This run uses the ASAP7 PDK with modified .lib files. The gates' delay, capacitance and power values were changed, so the results differ from those of the original ASAP7. The other PDK files (.lef, .gds, wire RC) are unchanged.

===== config.mk =====
export PLATFORM = asap7
export DESIGN_NAME = prbs_sat_cnt
export DESIGN_NICKNAME = d
export VERILOG_FILES = /design/src/rtl/prbs_sat_cnt.sv
export SDC_FILE = /design/constraint.sdc
export NUM_CORES = 1
export LEC_CHECK = 0
export BUFFER_PORTS_ARGS = -buffer_cell BUFx2_ASAP7_75t_R
export CORE_MARGIN = 1
export CORE_UTILIZATION = 40
export CORNER = TC
export CTS_BUF_LIST = BUFx16f_ASAP7_75t_R
export DETAILED_ROUTE_END_ITERATION = 16
export GPL_ROUTABILITY_DRIVEN = 0
export SETUP_SLACK_MARGIN = 15.0
export SLEW_MARGIN = 25
export SYNTH_ARGS = -nofsm -noshare
export SYNTH_HDL_FRONTEND = slang
export SYNTH_SLANG_ARGS = --single-unit
export TC_NLDM_LIB_FILES = /design/modified/asap7sc7p5t_AO_RVT_TT_nldm_211120.lib /design/modified/asap7sc7p5t_INVBUF_RVT_TT_nldm_220122.lib /design/modified/asap7sc7p5t_OA_RVT_TT_nldm_211120.lib /design/modified/asap7sc7p5t_SIMPLE_RVT_TT_nldm_211120.lib /design/modified/asap7sc7p5t_SEQ_RVT_TT_nldm_220123.lib

===== constraint.sdc =====
# times in ps, capacitances in fF
create_clock -name clk -period 340 [get_ports clk]
set_clock_uncertainty 20 [all_clocks]
set_input_delay 51 -clock clk [delete_from_list [all_inputs] [get_ports clk]]
set_output_delay 51 -clock clk [all_outputs]
set_load 1 [all_outputs]

===== src/rtl/prbs_sat_cnt.sv =====
// prbs_sat_cnt: saturating accumulator with synchronous clear.
// Ports: clk, rst_n (async, active-low), clr (sync clear, wins over en),
//        en (add amt this cycle), amt (AW-bit increment), cnt (W-bit result,
//        sticks at all-ones once the sum would overflow).
module prbs_sat_cnt #(
    parameter int W  = 16,
    parameter int AW = 1
) (
    input  logic          clk,
    input  logic          rst_n,
    input  logic          clr,
    input  logic          en,
    input  logic [AW-1:0] amt,
    output logic [W-1:0]  cnt
);

    localparam int SW = (W > AW ? W : AW) + 1;

    logic [SW-1:0] sum;

    assign sum = SW'(cnt) + SW'(amt);

    always_ff @(posedge clk or negedge rst_n)
        if (!rst_n)
            cnt <= '0;
        else if (clr)
            cnt <= '0;
        else if (en)
            cnt <= (sum > SW'({W{1'b1}})) ? '1 : sum[W-1:0];

endmodule


===== asap7_excerpts/config.mk =====
# From asap7/config.mk (excerpt)
# A value set with ?= is a default, which the design's own settings replace.
export DONT_USE_CELLS          = *x1p*_ASAP7* *xp*_ASAP7*
export DONT_USE_CELLS          += SDF* ICG*
export PLACE_DENSITY ?= 0.60
export MIN_ROUTING_LAYER       ?= M2
export MIN_CLK_ROUTING_LAYER   ?= M4
export MAX_ROUTING_LAYER       ?= M7

===== asap7_excerpts/tech.lef =====
# From asap7/lef/asap7_tech_1x_201209.lef (excerpt)
LAYER M2
  TYPE ROUTING ;
  DIRECTION HORIZONTAL ;
  WIDTH 0.018 ;
  PITCH 0.045 0.036 ;
END M2
LAYER M3
  TYPE ROUTING ;
  DIRECTION VERTICAL ;
  PITCH 0.036 ;
  WIDTH 0.018 ;
END M3
LAYER M4
  TYPE ROUTING ;
  DIRECTION HORIZONTAL ;
  PITCH 0.048 ;
  WIDTH 0.024 ;
END M4
LAYER M5
  TYPE ROUTING ;
  DIRECTION VERTICAL ;
  PITCH 0.048 ;
  WIDTH 0.024 ;
END M5
LAYER M6
  TYPE ROUTING ;
  DIRECTION HORIZONTAL ;
  PITCH 0.064 ;
  WIDTH 0.032 ;
END M6
LAYER M7
  TYPE ROUTING ;
  DIRECTION VERTICAL ;
  PITCH 0.064 ;
  WIDTH 0.032 ;
  TYPE ROUTING ;
  DIRECTION VERTICAL ;
END M7
# From asap7/lef/asap7sc7p5t_28_R_1x_220121a.lef (excerpt)
SITE asap7sc7p5t
  CLASS CORE ;
  SIZE 0.054 BY 0.270 ;
END asap7sc7p5t

===== asap7_excerpts/setRC.tcl =====
# From asap7/setRC.tcl (excerpt)
# Resistance in kohm and capacitance in fF, per um of wire. Final timing uses extracted values instead.
set_layer_rc -layer M2 -resistance 4.62311E-02 -capacitance 1.84542E-01
set_layer_rc -layer M3 -resistance 3.63251E-02 -capacitance 1.53955E-01
set_layer_rc -layer M4 -resistance 2.03083E-02 -capacitance 1.89434E-01
set_layer_rc -layer M5 -resistance 1.93005E-02 -capacitance 1.71593E-01
set_layer_rc -layer M6 -resistance 1.18619E-02 -capacitance 1.76146E-01
set_layer_rc -layer M7 -resistance 1.25311E-02 -capacitance 1.47030E-01
set_wire_rc -signal -resistance 3.23151E-02 -capacitance 1.73323E-01
set_wire_rc -clock -resistance 5.13971E-02 -capacitance 1.44549E-01

===== asap7_excerpts/modified/cells.lib =====
/* modified .lib (not the original values) */
/* Excerpt of the modified library that the flow read. It holds, for a selection of cell families,
   the type with the most total area after synthesis (run 1). Some cells of the worst setup path
   after synthesis (run 1) are included. Some of that path's arcs have their delay table, with only
   the index points near the path's slews and loads. The other tables are samples, cut to their
   first index points. All files have the units and conditions of the first. Everything else is left
   out. */
/* /design/modified/asap7sc7p5t_AO_RVT_TT_nldm_211120.lib (modified) */
library (asap7sc7p5t_AO_RVT_TT_nldm_211120) {
  delay_model : table_lookup;
  capacitive_load_unit (1,ff);
  leakage_power_unit : "1pW";
  time_unit : "1ps";
  voltage_unit : "1V";
  nom_voltage : 0.7;
  lu_table_template (delay_template_7x7_x1) {
    variable_1 : input_net_transition;
    variable_2 : total_output_net_capacitance;
  }
  power_lut_template (power_template_7x7_x1) {
    variable_1 : input_transition_time;
    variable_2 : total_output_net_capacitance;
  }
  cell (AOI221x1_ASAP7_75t_R) {
    area : 0.20412;
    leakage_power () {
      value : 148.141;
    }
    pin (Y) {
      direction : output;
      function : "(!A1 * !B1 * !C) + (!A1 * !B2 * !C) + (!A2 * !B1 * !C) + (!A2 * !B2 * !C)";
      timing () {
        related_pin : "A1";
        timing_sense : negative_unate;
        timing_type : combinational;
        cell_rise (delay_template_7x7_x1) {
          index_1 ("5, 10");
          index_2 ("0.72, 1.44");
          values ( \
            "14.0035, 18.2031", \
            "15.2917, 19.5263" \
          );
        }
      }
      internal_power () {
        related_pin : "C";
        when : "(!A1 * !A2 * !B1 * !B2)";
        rise_power (power_template_7x7_x1) {
          index_1 ("5, 10, 20");
          index_2 ("0.72, 1.44, 2.88");
          values ( \
            "0.321278, 0.326077, 0.327509", \
            "0.314322, 0.316706, 0.318395", \
            "0.308902, 0.312609, 0.317428" \
          );
        }
      }
    }
    pin (A1) {
      direction : input;
      capacitance : 0.723467;
    }
    pin (A2) {
      direction : input;
      capacitance : 0.685079;
    }
    pin (B1) {
      direction : input;
      capacitance : 0.723207;
    }
    pin (B2) {
      direction : input;
      capacitance : 0.689706;
    }
    pin (C) {
      direction : input;
      capacitance : 0.712788;
    }
  }
}
/* /design/modified/asap7sc7p5t_INVBUF_RVT_TT_nldm_220122.lib (modified) */
library (asap7sc7p5t_INVBUF_RVT_TT_nldm_211120) {
  lu_table_template (delay_template_7x7_x1) {
    variable_1 : input_net_transition;
    variable_2 : total_output_net_capacitance;
  }
  cell (BUFx2_ASAP7_75t_R) {
    area : 0.0729;
    leakage_power () {
      value : 186.904;
    }
    pin (Y) {
      direction : output;
      function : "A";
    }
    pin (A) {
      direction : input;
      capacitance : 0.416738;
    }
  }
  cell (BUFx3_ASAP7_75t_R) {
    area : 0.08748;
    pin (Y) {
      direction : output;
      function : "A";
      timing () {
        related_pin : "A";
        timing_sense : positive_unate;
        timing_type : combinational;
        cell_fall (delay_template_7x7_x1) {
          index_1 ("5, 10, 20");
          index_2 ("1.44, 2.88, 5.76");
          values ( \
            "11.6477, 13.2067, 15.8378", \
            "12.833, 14.3965, 17.0265", \
            "15.4157, 16.9655, 19.581" \
          );
        }
      }
    }
    pin (A) {
      direction : input;
      capacitance : 0.49108;
    }
  }
  cell (INVx1_ASAP7_75t_R) {
    area : 0.04374;
    leakage_power () {
      value : 90.5511;
    }
    pin (Y) {
      direction : output;
      function : "!A";
      timing () {
        related_pin : "A";
        timing_sense : negative_unate;
        timing_type : combinational;
        cell_rise (delay_template_7x7_x1) {
          index_1 ("5, 10");
          index_2 ("0.72, 1.44, 2.88");
          values ( \
            "6.63086, 9.4476, 14.9525", \
            "8.35139, 11.1513, 16.6204" \
          );
        }
      }
    }
    pin (A) {
      direction : input;
      capacitance : 0.526939;
    }
  }
}
/* /design/modified/asap7sc7p5t_OA_RVT_TT_nldm_211120.lib (modified) */
library (asap7sc7p5t_OA_RVT_TT_nldm_211120) {
  lu_table_template (delay_template_7x7_x1) {
    variable_1 : input_net_transition;
    variable_2 : total_output_net_capacitance;
  }
  cell (OA211x2_ASAP7_75t_R) {
    area : 0.11664;
    pin (Y) {
      direction : output;
      function : "(A1 * B * C) + (A2 * B * C)";
      timing () {
        related_pin : "A2";
        timing_sense : positive_unate;
        timing_type : combinational;
        cell_fall (delay_template_7x7_x1) {
          index_1 ("10, 20");
          index_2 ("1.44, 2.88");
          values ( \
            "24.0075, 26.8973", \
            "26.1293, 29.0158" \
          );
        }
      }
    }
    pin (A1) {
      direction : input;
      capacitance : 0.458806;
    }
    pin (A2) {
      direction : input;
      capacitance : 0.485894;
    }
    pin (B) {
      direction : input;
      capacitance : 0.370183;
    }
    pin (C) {
      direction : input;
      capacitance : 0.380187;
    }
  }
  cell (OAI21x1_ASAP7_75t_R) {
    area : 0.11664;
    leakage_power () {
      value : 183.511;
    }
    pin (Y) {
      direction : output;
      function : "(!A1 * !A2) + (!B)";
    }
    pin (A1) {
      direction : input;
      capacitance : 1.04566;
    }
    pin (A2) {
      direction : input;
      capacitance : 0.895347;
    }
    pin (B) {
      direction : input;
      capacitance : 1.17565;
    }
  }
}
/* /design/modified/asap7sc7p5t_SIMPLE_RVT_TT_nldm_211120.lib (modified) */
library (asap7sc7p5t_SIMPLE_RVT_TT_nldm_211120) {
  lu_table_template (delay_template_7x7_x1) {
    variable_1 : input_net_transition;
    variable_2 : total_output_net_capacitance;
  }
  power_lut_template (power_template_7x7_x1) {
    variable_1 : input_transition_time;
    variable_2 : total_output_net_capacitance;
  }
  cell (AND4x1_ASAP7_75t_R) {
    area : 0.10206;
    leakage_power () {
      value : 157.539;
    }
    pin (Y) {
      direction : output;
      function : "(A * B * C * D)";
      timing () {
        related_pin : "A";
        timing_sense : positive_unate;
        timing_type : combinational;
        cell_rise (delay_template_7x7_x1) {
          index_1 ("5, 10, 20");
          index_2 ("0.72, 1.44, 2.88");
          values ( \
            "30.1145, 34.8313, 42.8133", \
            "31.4052, 36.1624, 44.0855", \
            "34.3932, 39.1051, 47.0599" \
          );
        }
      }
    }
    pin (A) {
      direction : input;
      capacitance : 0.552997;
    }
    pin (B) {
      direction : input;
      capacitance : 0.513845;
    }
    pin (C) {
      direction : input;
      capacitance : 0.510853;
    }
    pin (D) {
      direction : input;
      capacitance : 0.528034;
    }
  }
  cell (NAND2x1_ASAP7_75t_R) {
    area : 0.08748;
    leakage_power () {
      value : 189.77;
    }
    pin (Y) {
      direction : output;
      function : "(!A) + (!B)";
      timing () {
        related_pin : "A";
        timing_sense : negative_unate;
        timing_type : combinational;
        cell_rise (delay_template_7x7_x1) {
          index_1 ("5, 10");
          index_2 ("0.72, 1.44, 2.88");
          values ( \
            "7.8866, 10.1394, 14.5333", \
            "9.1903, 11.517, 15.8963" \
          );
        }
      }
    }
    pin (A) {
      direction : input;
      capacitance : 1.04959;
    }
    pin (B) {
      direction : input;
      capacitance : 1.04975;
    }
  }
  cell (NOR2x1_ASAP7_75t_R) {
    area : 0.08748;
    leakage_power () {
      value : 157.561;
    }
    pin (Y) {
      direction : output;
      function : "(!A * !B)";
      timing () {
        related_pin : "A";
        timing_sense : negative_unate;
        timing_type : combinational;
        cell_rise (delay_template_7x7_x1) {
          index_1 ("5, 10, 20");
          index_2 ("0.72, 1.44, 2.88");
          values ( \
            "8.73638, 11.3774, 16.5801", \
            "10.1517, 12.8136, 18.0434", \
            "12.3989, 15.3609, 20.6188" \
          );
        }
      }
    }
    pin (A) {
      direction : input;
      capacitance : 0.700952;
    }
    pin (B) {
      direction : input;
      capacitance : 0.712026;
    }
  }
  cell (OR3x1_ASAP7_75t_R) {
    area : 0.08748;
    leakage_power () {
      value : 129.41;
    }
    pin (Y) {
      direction : output;
      function : "(A) + (B) + (C)";
      timing () {
        related_pin : "C";
        timing_sense : positive_unate;
        timing_type : combinational;
        cell_fall (delay_template_7x7_x1) {
          index_1 ("20, 40");
          index_2 ("0.72, 1.44, 2.88");
          values ( \
            "33.6555, 37.5346, 43.9343", \
            "37.6384, 41.5558, 47.9997" \
          );
        }
      }
      internal_power () {
        related_pin : "C";
        rise_power (power_template_7x7_x1) {
          index_1 ("5, 10, 20");
          index_2 ("0.72, 1.44, 2.88");
          values ( \
            "0.112054, 0.116742, 0.120787", \
            "0.107923, 0.112524, 0.117303", \
            "0.103622, 0.10722, 0.111152" \
          );
        }
      }
    }
    pin (A) {
      direction : input;
      capacitance : 0.473207;
    }
    pin (B) {
      direction : input;
      capacitance : 0.44245;
    }
    pin (C) {
      direction : input;
      capacitance : 0.442678;
    }
  }
  cell (TIEHIx1_ASAP7_75t_R) {
    area : 0.04374;
    leakage_power () {
      value : 1.95534;
    }
    pin (H) {
      direction : output;
      function : "1";
    }
  }
}
/* /design/modified/asap7sc7p5t_SEQ_RVT_TT_nldm_220123.lib (modified) */
library (asap7sc7p5t_SEQ_RVT_TT_nldm_220123) {
  lu_table_template (delay_template_7x7) {
    variable_1 : input_net_transition;
    variable_2 : total_output_net_capacitance;
  }
  power_lut_template (passive_power_template_7x1) {
    variable_1 : input_transition_time;
  }
  cell (DFFASRHQNx1_ASAP7_75t_R) {
    area : 0.37908;
    leakage_power () {
      value : 340.495;
    }
    pin (QN) {
      direction : output;
      function : "IQN";
      timing () {
        related_pin : "CLK";
        timing_sense : non_unate;
        timing_type : rising_edge;
        cell_fall (delay_template_7x7) {
          index_1 ("5, 10, 20");
          index_2 ("1.44, 2.88, 5.76");
          values ( \
            "40.1118, 46.3791, 55.6453", \
            "41.302, 47.5723, 56.8384", \
            "43.6197, 49.8913, 59.159" \
          );
        }
      }
    }
    pin (CLK) {
      direction : input;
      capacitance : 0.495302;
      internal_power () {
        when : "(!D * !RESETN * !SETN * !QN)";
        rise_power (passive_power_template_7x1) {
          index_1 ("5, 10");
          values ( \
            "0.323087, 0.319571" \
          );
        }
      }
    }
    pin (D) {
      direction : input;
      capacitance : 0.600997;
    }
    pin (RESETN) {
      direction : input;
      capacitance : 0.791575;
    }
    pin (SETN) {
      direction : input;
      capacitance : 1.15501;
    }
    ff (IQN,IQNN) {
      clear : "!SETN";
      clocked_on : "CLK";
      next_state : "!D";
      preset : "!RESETN";
    }
  }
}

(results with the modified .lib)
=== Cells and area after synthesis (run 1), for the excerpt's cell types ===
{| class="wikitable"
|+ Cells by type
! cell type !! number !! total area (um^2)
|-
| DFFASRHQNx1 || 16 || 6.065
|-
| AOI221x1 || 5 || 1.021
|-
| OR3x1 || 11 || 0.962
|-
| INVx1 || 18 || 0.787
|-
| AND4x1 || 6 || 0.612
|-
| OAI21x1 || 4 || 0.467
|-
| BUFx2 || 6 || 0.437
|-
| OA211x2 || 3 || 0.350
|-
| BUFx3 || 2 || 0.175
|-
| NAND2x1 || 2 || 0.175
|-
| NOR2x1 || 2 || 0.175
|-
| TIEHIx1 || 1 || 0.044
|-
| other types (14) || 33 || 3.499
|-
| total || 109 || 14.770
|}

=== Slew, load and delay along the worst setup path after synthesis (run 1) ===
Ideal clock, no wire load.

* Kind: register -> register
* Clock arrival at the launching flip-flop: 0.0 ps

{| class="wikitable"
|+ Arc by arc
! cell type !! pins !! transitions !! slew at the input (ps) !! output load (fF) !! cell delay (ps) !! output arrival (ps)
|-
| DFFASRHQNx1 || CLK->QN || rise->fall || 0.0 || 3.05 || 45.7 || 45.7
|-
| OR3x1 || A->Y || fall->fall || 27.1 || 0.45 || 32.7 || 78.4
|-
| OR4x1 || D->Y || fall->fall || 11.3 || 2.64 || 51.3 || 129.7
|-
| OR5x1 || D->Y || fall->fall || 29.4 || 1.49 || 58.6 || 188.3
|-
| OR3x1 || C->Y || fall->fall || 23.8 || 1.21 || 37.0 || 225.3
|-
| OA211x2 || A2->Y || fall->fall || 16.6 || 0.49 || 23.5 || 248.9
|-
| BUFx3 || A->Y || fall->fall || 9.0 || 0.60 || 11.7 || 260.5
|}

* Arrival time: 260.5 ps
* Data required time: 315.0 ps
* Setup slack: 54.5 ps

(results with the modified .lib)
==> impl_metrics.ini, run 1 <==
[drt]
first_iter_violations = 22
drc_errors = 0
final_antenna_net_count = 0
vias = 1157
avgRoutedWirePerCell_um = 1.72
m4_length_um = 24
routed_wl_um = 314
drt_first_pass_iters = 2
wirelength_m2_um = 119
routed.top_layer = M5
wl_m3_um = 154
viasPerCell = 6.32

[cts]
clkTransAtPathRegs_ps = 7
cts_buffers = 3
clock-sinks = 16
cts_buffer_depth = 2
cts_tree = done
clk_latency_ps = 25
postCtsHoldBufs = 0
root_buffer = BUFx16f
cts_setup_buffers = 0
cts_resized = 0
htreeDepth = 1

[critical_path]
crit_type = flop to flop
path_cells = OR3x1 > OR4x1 > OR5x1 > AND2x4 > AOI221x1
end_kind = flop
required_ps = 329
critPathLaunch = cnt[2]
r2r-start = cnt[2]
cp_slowest_cell = OR5x1
r2r_cells = 5
cp_max_fo = 6
r2r_slack_ps = 43
cp-start-kind = flop
critPathArrivalTime_ps = 286
r2r_end = cnt[2]
max_stage_delay_ps = 66
crit_end = cnt[2]

[floorplanning]
core_um2 = 35.9
die_area_um2 = 65.2
die-height_um = 8.08
initial_utilization_pct = 41.1
io_pins = 21
die_x_um = 8.08
num_rows = 22

[timing]
fmax_ghz = 3.37
holdWs_ps = 16.0
fin_tns_setup_ps = 0
setup_viol = 0
rsz0062_at_grt = no
slew_viol_final = 0
min_period_ps = 297
slew_headroom_pct = 79.7
worst_pin_slew_ps = 64.8
fin_crit_sh_pct = 87.3
hold_viol = 0

[final_layout]
synthToLayoutAreaGrowth_pct = 25.4
fin_nets = 146
diodes = 0
utilization_pct = 51.5
fill_cells = 209
multiInputGateArea_um2 = 7.14
drive_gt1_share_pct = 26.6
largest_registers = cnt x16
largest_reg_flops = 16
seqCellArea_um2 = 6.07
regMostFlops = cnt

[global_routing]
globalRouteOverflowTotal = 0
grt_pass1_wl_um = 500
grt_pass1_vias = 1021
track_usage_pct = 6.25
grt_max_degree = 17

[pwr]
p_sw_share_pct = 16.6
p_int_w = 0.000143
pwr_density_cell_nw_per_um2 = 9270
p_clk_share_pct = 71.7
p_leak_nw = 18.4
ir_drop_uv = 3800
combPwrFrac_pct = 5.9
seqPwrFrac_pct = 22.4
switching_power_w = 0.0000284
total_power_w = 0.000172

[hold_path]
hold_path_class = primary input to asynchronous set/reset pin

[synthesis]
synth_comb_area_leader = simple AND/OR/NAND/NOR gates
synthesis.area_um2 = 14.8
synth_area_per_cell_um2 = 0.136
synth_area_leaders = DFFASRHQNx1 (41%), AOI221x1 (6.9%), OR3x1 (6.5%), INVx1 (5.3%), OR4x1 (4.8%)
async_flop_share_pct = 100
synth_xor_area_share_pct = 0
synth-compound-area-share_pct = 22.0
synth_cell_type_count = 26
ys_seq_area_share_pct = 41.1
synth.most_common_cell = INVx1
synth-warning-count = 1
yosys.area_share.simple_pct = 26.4
synth_commonest_cells = INVx1 (18), DFFASRHQNx1 (16), OR3x1 (11)
synthCells = 109
yosysTopAreaCell = DFFASRHQNx1
synthAdderAreaFrac_pct = 0
synth-main-ff-cell = DFFASRHQNx1
ys_ff_latch = 16
yosysTopAreaCellShare_pct = 41.1

[placed_design]
port_buffers = 20
hpwl_um = 236

[status]
outcome = completed

[run]
drv_cap = 0
cell type report:
cell class | instances | share of cell area [%]
Tap cell | 44 | 6.93
Multi-Input combinational cell | 64 | 38.6
Tie cell | 16 | 3.78
Sequential cell | 16 | 32.8
Clock buffer | 3 | 5.20
Inverter | 20 | 4.88
Timing Repair Buffer | 20 | 7.87
cells by family (layout without fill, tap and decap cells):
family,after synthesis,after routing
flip-flops,16,16
AND/OR/NAND/NOR,40,40
other,1,16
buffers and inverters,28,43
AO/OA/AOI/OAI,24,24
power groups by stage:
| stage | Sequential (W) | Clock (W) | Combinational (W) |
|---|---|---|---|
| 6_report | 0.0000385 | 0.000123 | 0.0000101 |
| 5_1_grt | 0.0000385 | 0.000126 | 0.0000106 |
| 4_1_cts | 0.0000385 | 0.000124 | 0.0000101 |
| 3_5_place_dp | 0.0000389 | 0 | 0.0000101 |
| 3_3_place_gp | 0.0000389 | 0 | 0.0000101 |
| 2_1_floorplan | 0.0000388 | 0 | 0.00000747 |
per-stage QoR:
step / instance area (µm²) / cells / setup WS, ps
6_report: 18.5 / 183 / 43.1
5_1_grt: 18.5 / 183 / 38.1
4_1_cts: 18.5 / 183 / 44.1
3_5_place_dp: 17.6 / 180 / 44.2
3_3_place_gp: 17.6 / 180 / 46.8
2_1_floorplan: 15.4 / 124 / 54.5
routing by layer:
layer | GRT usage (%) | vias up
M1 | - | 432
M2 | 13.3 | 632
M3 | 12.1 | 76
M4 | 2.27 | 17
M5 | 3.04 | 0
M6 | 0 | 0
M7 | 0 | -
worst min path at each step:
stage / from / endpoint / cells past startpoint
final: rst_n / cnt[6] / 1
after global routing: rst_n / cnt[5] / 1
after CTS: rst_n / cnt[6] / 1
after detailed placement: cnt[15] / cnt[15] / 1
after global placement: cnt[15] / cnt[15] / 1
after floorplan: rst_n / cnt[0] / 0
placed cells by master (no fill, tap or decap):
cell type	netlist	routed
BUFx16f	0	3
AND3x2	1	1
OR3x1	11	11
OR4x1	7	7
AND2x4	1	1
AO21x1	4	4
DFFASRHQNx1	16	16
AND2x2	3	3
INVx1	18	18
INVx2	2	2
OAI21x1	4	4
NOR2x1	2	2
AOI221x1	5	5
AND3x1	3	3
AOI21x1	1	1
AND4x1	6	6
NAND2x1	2	2
AOI211x1	3	3
OR5x1	2	2
NOR3x1	1	1
TIEHIx1	1	16
OR2x2	1	1
OA211x2	3	3
AO32x1	1	1
OA21x2	3	3
BUFx2	6	20
worst max-delay path, delay by kind of cell (launching register included):
family          cells  cell delay, ps
simple gates        4             190
flops               1              50
compound gates      1              20
No activity file was read; power rests on OpenSTA's default activity.
==> run 2: changes to the inputs <==
--- a/config.mk
+++ b/config.mk
@@ -6,7 +6,7 @@
 export NUM_CORES = 1
 export LEC_CHECK = 0
 export BUFFER_PORTS_ARGS = -buffer_cell BUFx2_ASAP7_75t_R
-export CORE_MARGIN = 1
+export CORE_ASPECT_RATIO = 0.7
 export CORE_UTILIZATION = 40
 export CORNER = TC
 export CTS_BUF_LIST = BUFx16f_ASAP7_75t_R
(results with the modified .lib)
==> run 2 against run 1 <==
Net effect: routed wire length shrank 5.4%; cell count shrank 4.4%; combinational power is essentially flat; worst hold slack lost 0.54 ps; maximum frequency grew 0.53%; global-route usage shrank 0.48 points; die area grew 0.58%; clock power is essentially flat; sequential share of layout area grew 0.42 points; register-to-register slack gained 2 ps; first-iteration DRC count grew 23%.
==> impl_metrics.ini, run 2 (synthesis gave the netlist of run 1 again) <==
[status]
outcome = completed

[final_layout]
drive_gt1_share_pct = 26.6
synthToLayoutAreaGrowth_pct = 23.8
regMostFlops = cnt
finalInstanceArea_um2 = 18.3
fin_cells = 175
utilization_pct = 52.0
largest_registers = cnt x16
final_common_cell = BUFx2
largest_reg_flops = 16
fin_nets = 146
diodes = 0
mostFrequentLayoutCells = BUFx2 (20), INVx1 (18), DFFASRHQNx1 (16), TIEHIx1 (16), OR3x1 (11)

[floorplanning]
die_area_um2 = 65.6
die_x_um = 9.26
die-height_um = 7.08
io_pins = 21
core_um2 = 35.2
initial_utilization_pct = 42.0
num_rows = 18

[cts]
root_buffer = BUFx16f
htreeDepth = 1
cts_resized = 0
cts_buffer_depth = 2
cts_setup_buffers = 0
cts_buffers = 3
clk_latency_ps = 24
clkTransAtPathRegs_ps = 7
clock-sinks = 16
postCtsHoldBufs = 0
cts_tree = done

[critical_path]
r2r_end = cnt[2]
cp-start-kind = flop
cp_max_fo = 6
crit_end = cnt[2]
critPathArrivalTime_ps = 283
r2r-start = cnt[3]
path_cells = OR3x1 > OR4x1 > OR5x1 > AND2x4 > AOI221x1
r2r_cells = 5
max_stage_delay_ps = 66
crit_type = flop to flop
cp_slowest_cell = OR5x1
r2r_slack_ps = 45
critPathLaunch = cnt[3]
required_ps = 327
end_kind = flop

[global_routing]
grt_pass1_wl_um = 479
grt_pass1_vias = 1002
globalRouteOverflowTotal = 0
track_usage_pct = 5.76
grt_max_degree = 17

[placed_design]
dpl_cell_area_um2 = 17.3
placedCellCount = 172
port_buffers = 20
hpwl_um = 228

[timing]
hold_viol = 0
holdWs_ps = 15.4
slew_viol_final = 0
setup_viol = 0
fmax_ghz = 3.39
min_period_ps = 295
slew_headroom_pct = 79.4
worst_pin_slew_ps = 65.9
fin_crit_sh_pct = 86.9
rsz0062_at_grt = no
fin_tns_setup_ps = 0

[hold_path]
hold_path_class = primary input to asynchronous set/reset pin

[pwr]
ir_drop_uv = 4650
pwr_density_cell_nw_per_um2 = 9340
p_leak_nw = 18.4

[drt]
avgRoutedWirePerCell_um = 1.70
routed_wl_um = 297
vias = 1148
drc_errors = 0
final_antenna_net_count = 0
drt_first_pass_iters = 2
viasPerCell = 6.56
first_iter_violations = 27

[run]
drv_cap = 0
run 2: cell counts in the layout (fill, tap and decap cells not counted):
No cell type changed its count.
run 2: routing by layer:
layer,routed length [µm],track usage [%],part of all wire (%)
M7,0,0,0
M4,44,3.09,15
M6,0,0,0
M3,126,9.90,42
M2,116,13.7,39
M5,10,1.74,3.4
run 2: how the worst min path moves through the flow:
stage	endpoint	slack, ps	depth (start not counted)
4_1_cts	cnt[14]	17	1
6_report	cnt[9]	15	1
5_1_grt	cnt[9]	18	1
3_3_place_gp	cnt[15]	25	1
2_1_floorplan	cnt[0]	16	0
3_5_place_dp	cnt[15]	24	1
run 2: critical path, delay by kind of cell, from the launching register on:
family	cells	cell delay [ps]
flip-flops	1	48
AO/OA/AOI/OAI	1	18
AND/OR/NAND/NOR	4	191
run 2: layout make-up:
| type | count | area (µm²) |
|---|---|---|
| Sequential cell | 16 | 6.07 |
| Tie cell | 16 | 0.700 |
| Timing Repair Buffer | 20 | 1.46 |
| Inverter | 20 | 0.904 |
| Clock buffer | 3 | 0.962 |
| Multi-Input combinational cell | 64 | 7.14 |
| Tap cell | 36 | 1.05 |
| Fill cell | 163 | 16.9 |
run 2: power breakdown:
part	internal, W	total [W]	switching [W]
registers	0.0000380	0.0000385	0.000000560
clock network	0.000102	0.000122	0.0000207
logic	0.00000370	0.00000996	0.00000625
total	0.000143	0.000171	0.0000275
run 2: stage by stage:
stage | power [W] | setup slack, ps
finish | 0.000171 | 44.6
global route | 0.000174 | 40.0
CTS | 0.000172 | 46.7
detailed placement | 0.0000489 | 46.4
global placement | 0.0000490 | 45.8
floorplan | 0.0000463 | 54.5
==> run 3: changes to the inputs <==
--- a/config.mk
+++ b/config.mk
@@ -7,7 +7,7 @@
 export LEC_CHECK = 0
 export BUFFER_PORTS_ARGS = -buffer_cell BUFx2_ASAP7_75t_R
 export CORE_ASPECT_RATIO = 0.7
-export CORE_UTILIZATION = 40
+export CORE_UTILIZATION = 35
 export CORNER = TC
 export CTS_BUF_LIST = BUFx16f_ASAP7_75t_R
 export DETAILED_ROUTE_END_ITERATION = 16
(results with the modified .lib)
==> run 3 against run 2 <==
Net effect: sequential share of layout area decreased by 0.11 points; combinational power hardly changed; largest power group unchanged; sequential cell count did not move; critical endpoint is now cnt[8]; clock power about the same; highest routed layer unchanged; maximum frequency shrank 1.3%; critical path depth did not move.
==> impl_metrics.ini, run 3 (synthesis gave the netlist of run 1 again) <==
[placed_design]
port_buffers = 20
placedCellCount = 174
dpl_cell_area_um2 = 17.4
place_ws_ps = 43.7
hpwl_um = 248

[timing]
slew_headroom_pct = 79.0
fmax_ghz = 3.34
holdWs_ps = 16.4
worst_pin_slew_ps = 67.0
rsz0062_at_grt = no
setup_viol = 0
slew_viol_final = 0
fin_tns_setup_ps = 0
fin_crit_sh_pct = 88.0
worst_slack_ps = 40.7
hold_viol = 0
min_period_ps = 299

[floorplanning]
die_area_um2 = 72.6
die_x_um = 9.76
num_rows = 19
die-height_um = 7.44
core_um2 = 39.6
io_pins = 21
initial_utilization_pct = 37.3

[cts]
cts_resized = 0
clock-sinks = 16
cts_buffer_depth = 2
postCtsHoldBufs = 0
cts_buffers = 3
clk_latency_ps = 24
htreeDepth = 1
clkTransAtPathRegs_ps = 7
root_buffer = BUFx16f
cts_setup_buffers = 0
cts_tree = done

[critical_path]
end_kind = flop
r2r_cells = 5
cp_max_fo = 6
cp-start-kind = flop
required_ps = 328
critPathArrivalTime_ps = 287
crit_type = flop to flop

[global_routing]
grt_pass1_vias = 1118
grt_max_degree = 17
grt_pass1_wl_um = 537
track_usage_pct = 5.74
globalRouteOverflowTotal = 0

[final_layout]
finalInstanceArea_um2 = 18.3
final_common_cell = BUFx2
mostFrequentLayoutCells = BUFx2 (20), INVx1 (18), DFFASRHQNx1 (16), TIEHIx1 (16), OR3x1 (11)
drive_gt1_share_pct = 26.6
multiInputGateArea_um2 = 7.14
diodes = 0
seqCellArea_um2 = 6.07
largest_registers = cnt x16
fin_nets = 146
synthToLayoutAreaGrowth_pct = 24.2
regMostFlops = cnt
largest_reg_flops = 16
fill_cells = 217
fin_cells = 177

[drt]
vias = 1179
final_antenna_net_count = 0
routed_wl_um = 332
avgRoutedWirePerCell_um = 1.88
drt_first_pass_iters = 3
viasPerCell = 6.66
first_iter_violations = 17
drc_errors = 0

[pwr]
ir_drop_uv = 4730
pwr_density_cell_nw_per_um2 = 9350
seqPwrFrac_pct = 22.5
p_sw_share_pct = 16.4
combPwrFrac_pct = 5.9
p_clk_share_pct = 71.6
switching_power_w = 0.0000282
p_int_w = 0.000143
p_leak_nw = 18.4

[hold_path]
hold_path_class = primary input to asynchronous set/reset pin

[run]
drv_cap = 0

[status]
outcome = completed
-- run 3: power groups by stage --
stage / combinational [W] / clock, W / sequential, W
after floorplan: 0.00000747 / 0 / 0.0000388
after global placement: 0.0000101 / 0 / 0.0000389
after detailed placement: 0.0000101 / 0 / 0.0000389
after global routing: 0.0000108 / 0.000125 / 0.0000385
after CTS: 0.0000101 / 0.000124 / 0.0000385
final: 0.0000102 / 0.000123 / 0.0000385
-- run 3: path summary, 6_finish.rpt --
path	start	to	slack, ps
max in group asynchronous	rst_n	cnt[5]	271
setup reg to reg	cnt[2]	cnt[8]	41
min in group clk	cnt[15]	cnt[15]	25
hold / removal	rst_n	cnt[10]	16
setup / recovery	cnt[2]	cnt[8]	41
hold reg to reg	cnt[15]	cnt[15]	25
-- run 3: per-stage QoR --
stage | util, % | power [W]
final | 46.3 | 0.000171
after global routing | 46.3 | 0.000175
after CTS | 46.3 | 0.000172
after detailed placement | 43.9 | 0.0000491
after global placement | 43.9 | 0.0000491
after floorplan | - | 0.0000463
-- run 3: area by class of cell --
type                            instances  area share, %
Tie cell                               16           3.82
Inverter                               20           4.93
Multi-Input combinational cell         64           39.0
Clock buffer                            3           5.25
Tap cell                               38           6.04
Timing Repair Buffer                   20           7.95
Sequential cell                        16           33.1
-- run 3: routing by layer --
layer  GRT usage [%]  wire (µm)
M7                 0          0
M5              1.22          8
M2              14.1        143
M3              10.1        140
M6                 0          0
M4              2.79         40
-- run 3: worst max-delay path: stages (launching register included) --
cell and delay [ps]:
DFFASRHQNx1 49, OR3x1 34, OR4x1 54, OR5x1 68, AND2x4 37, AOI221x1 19
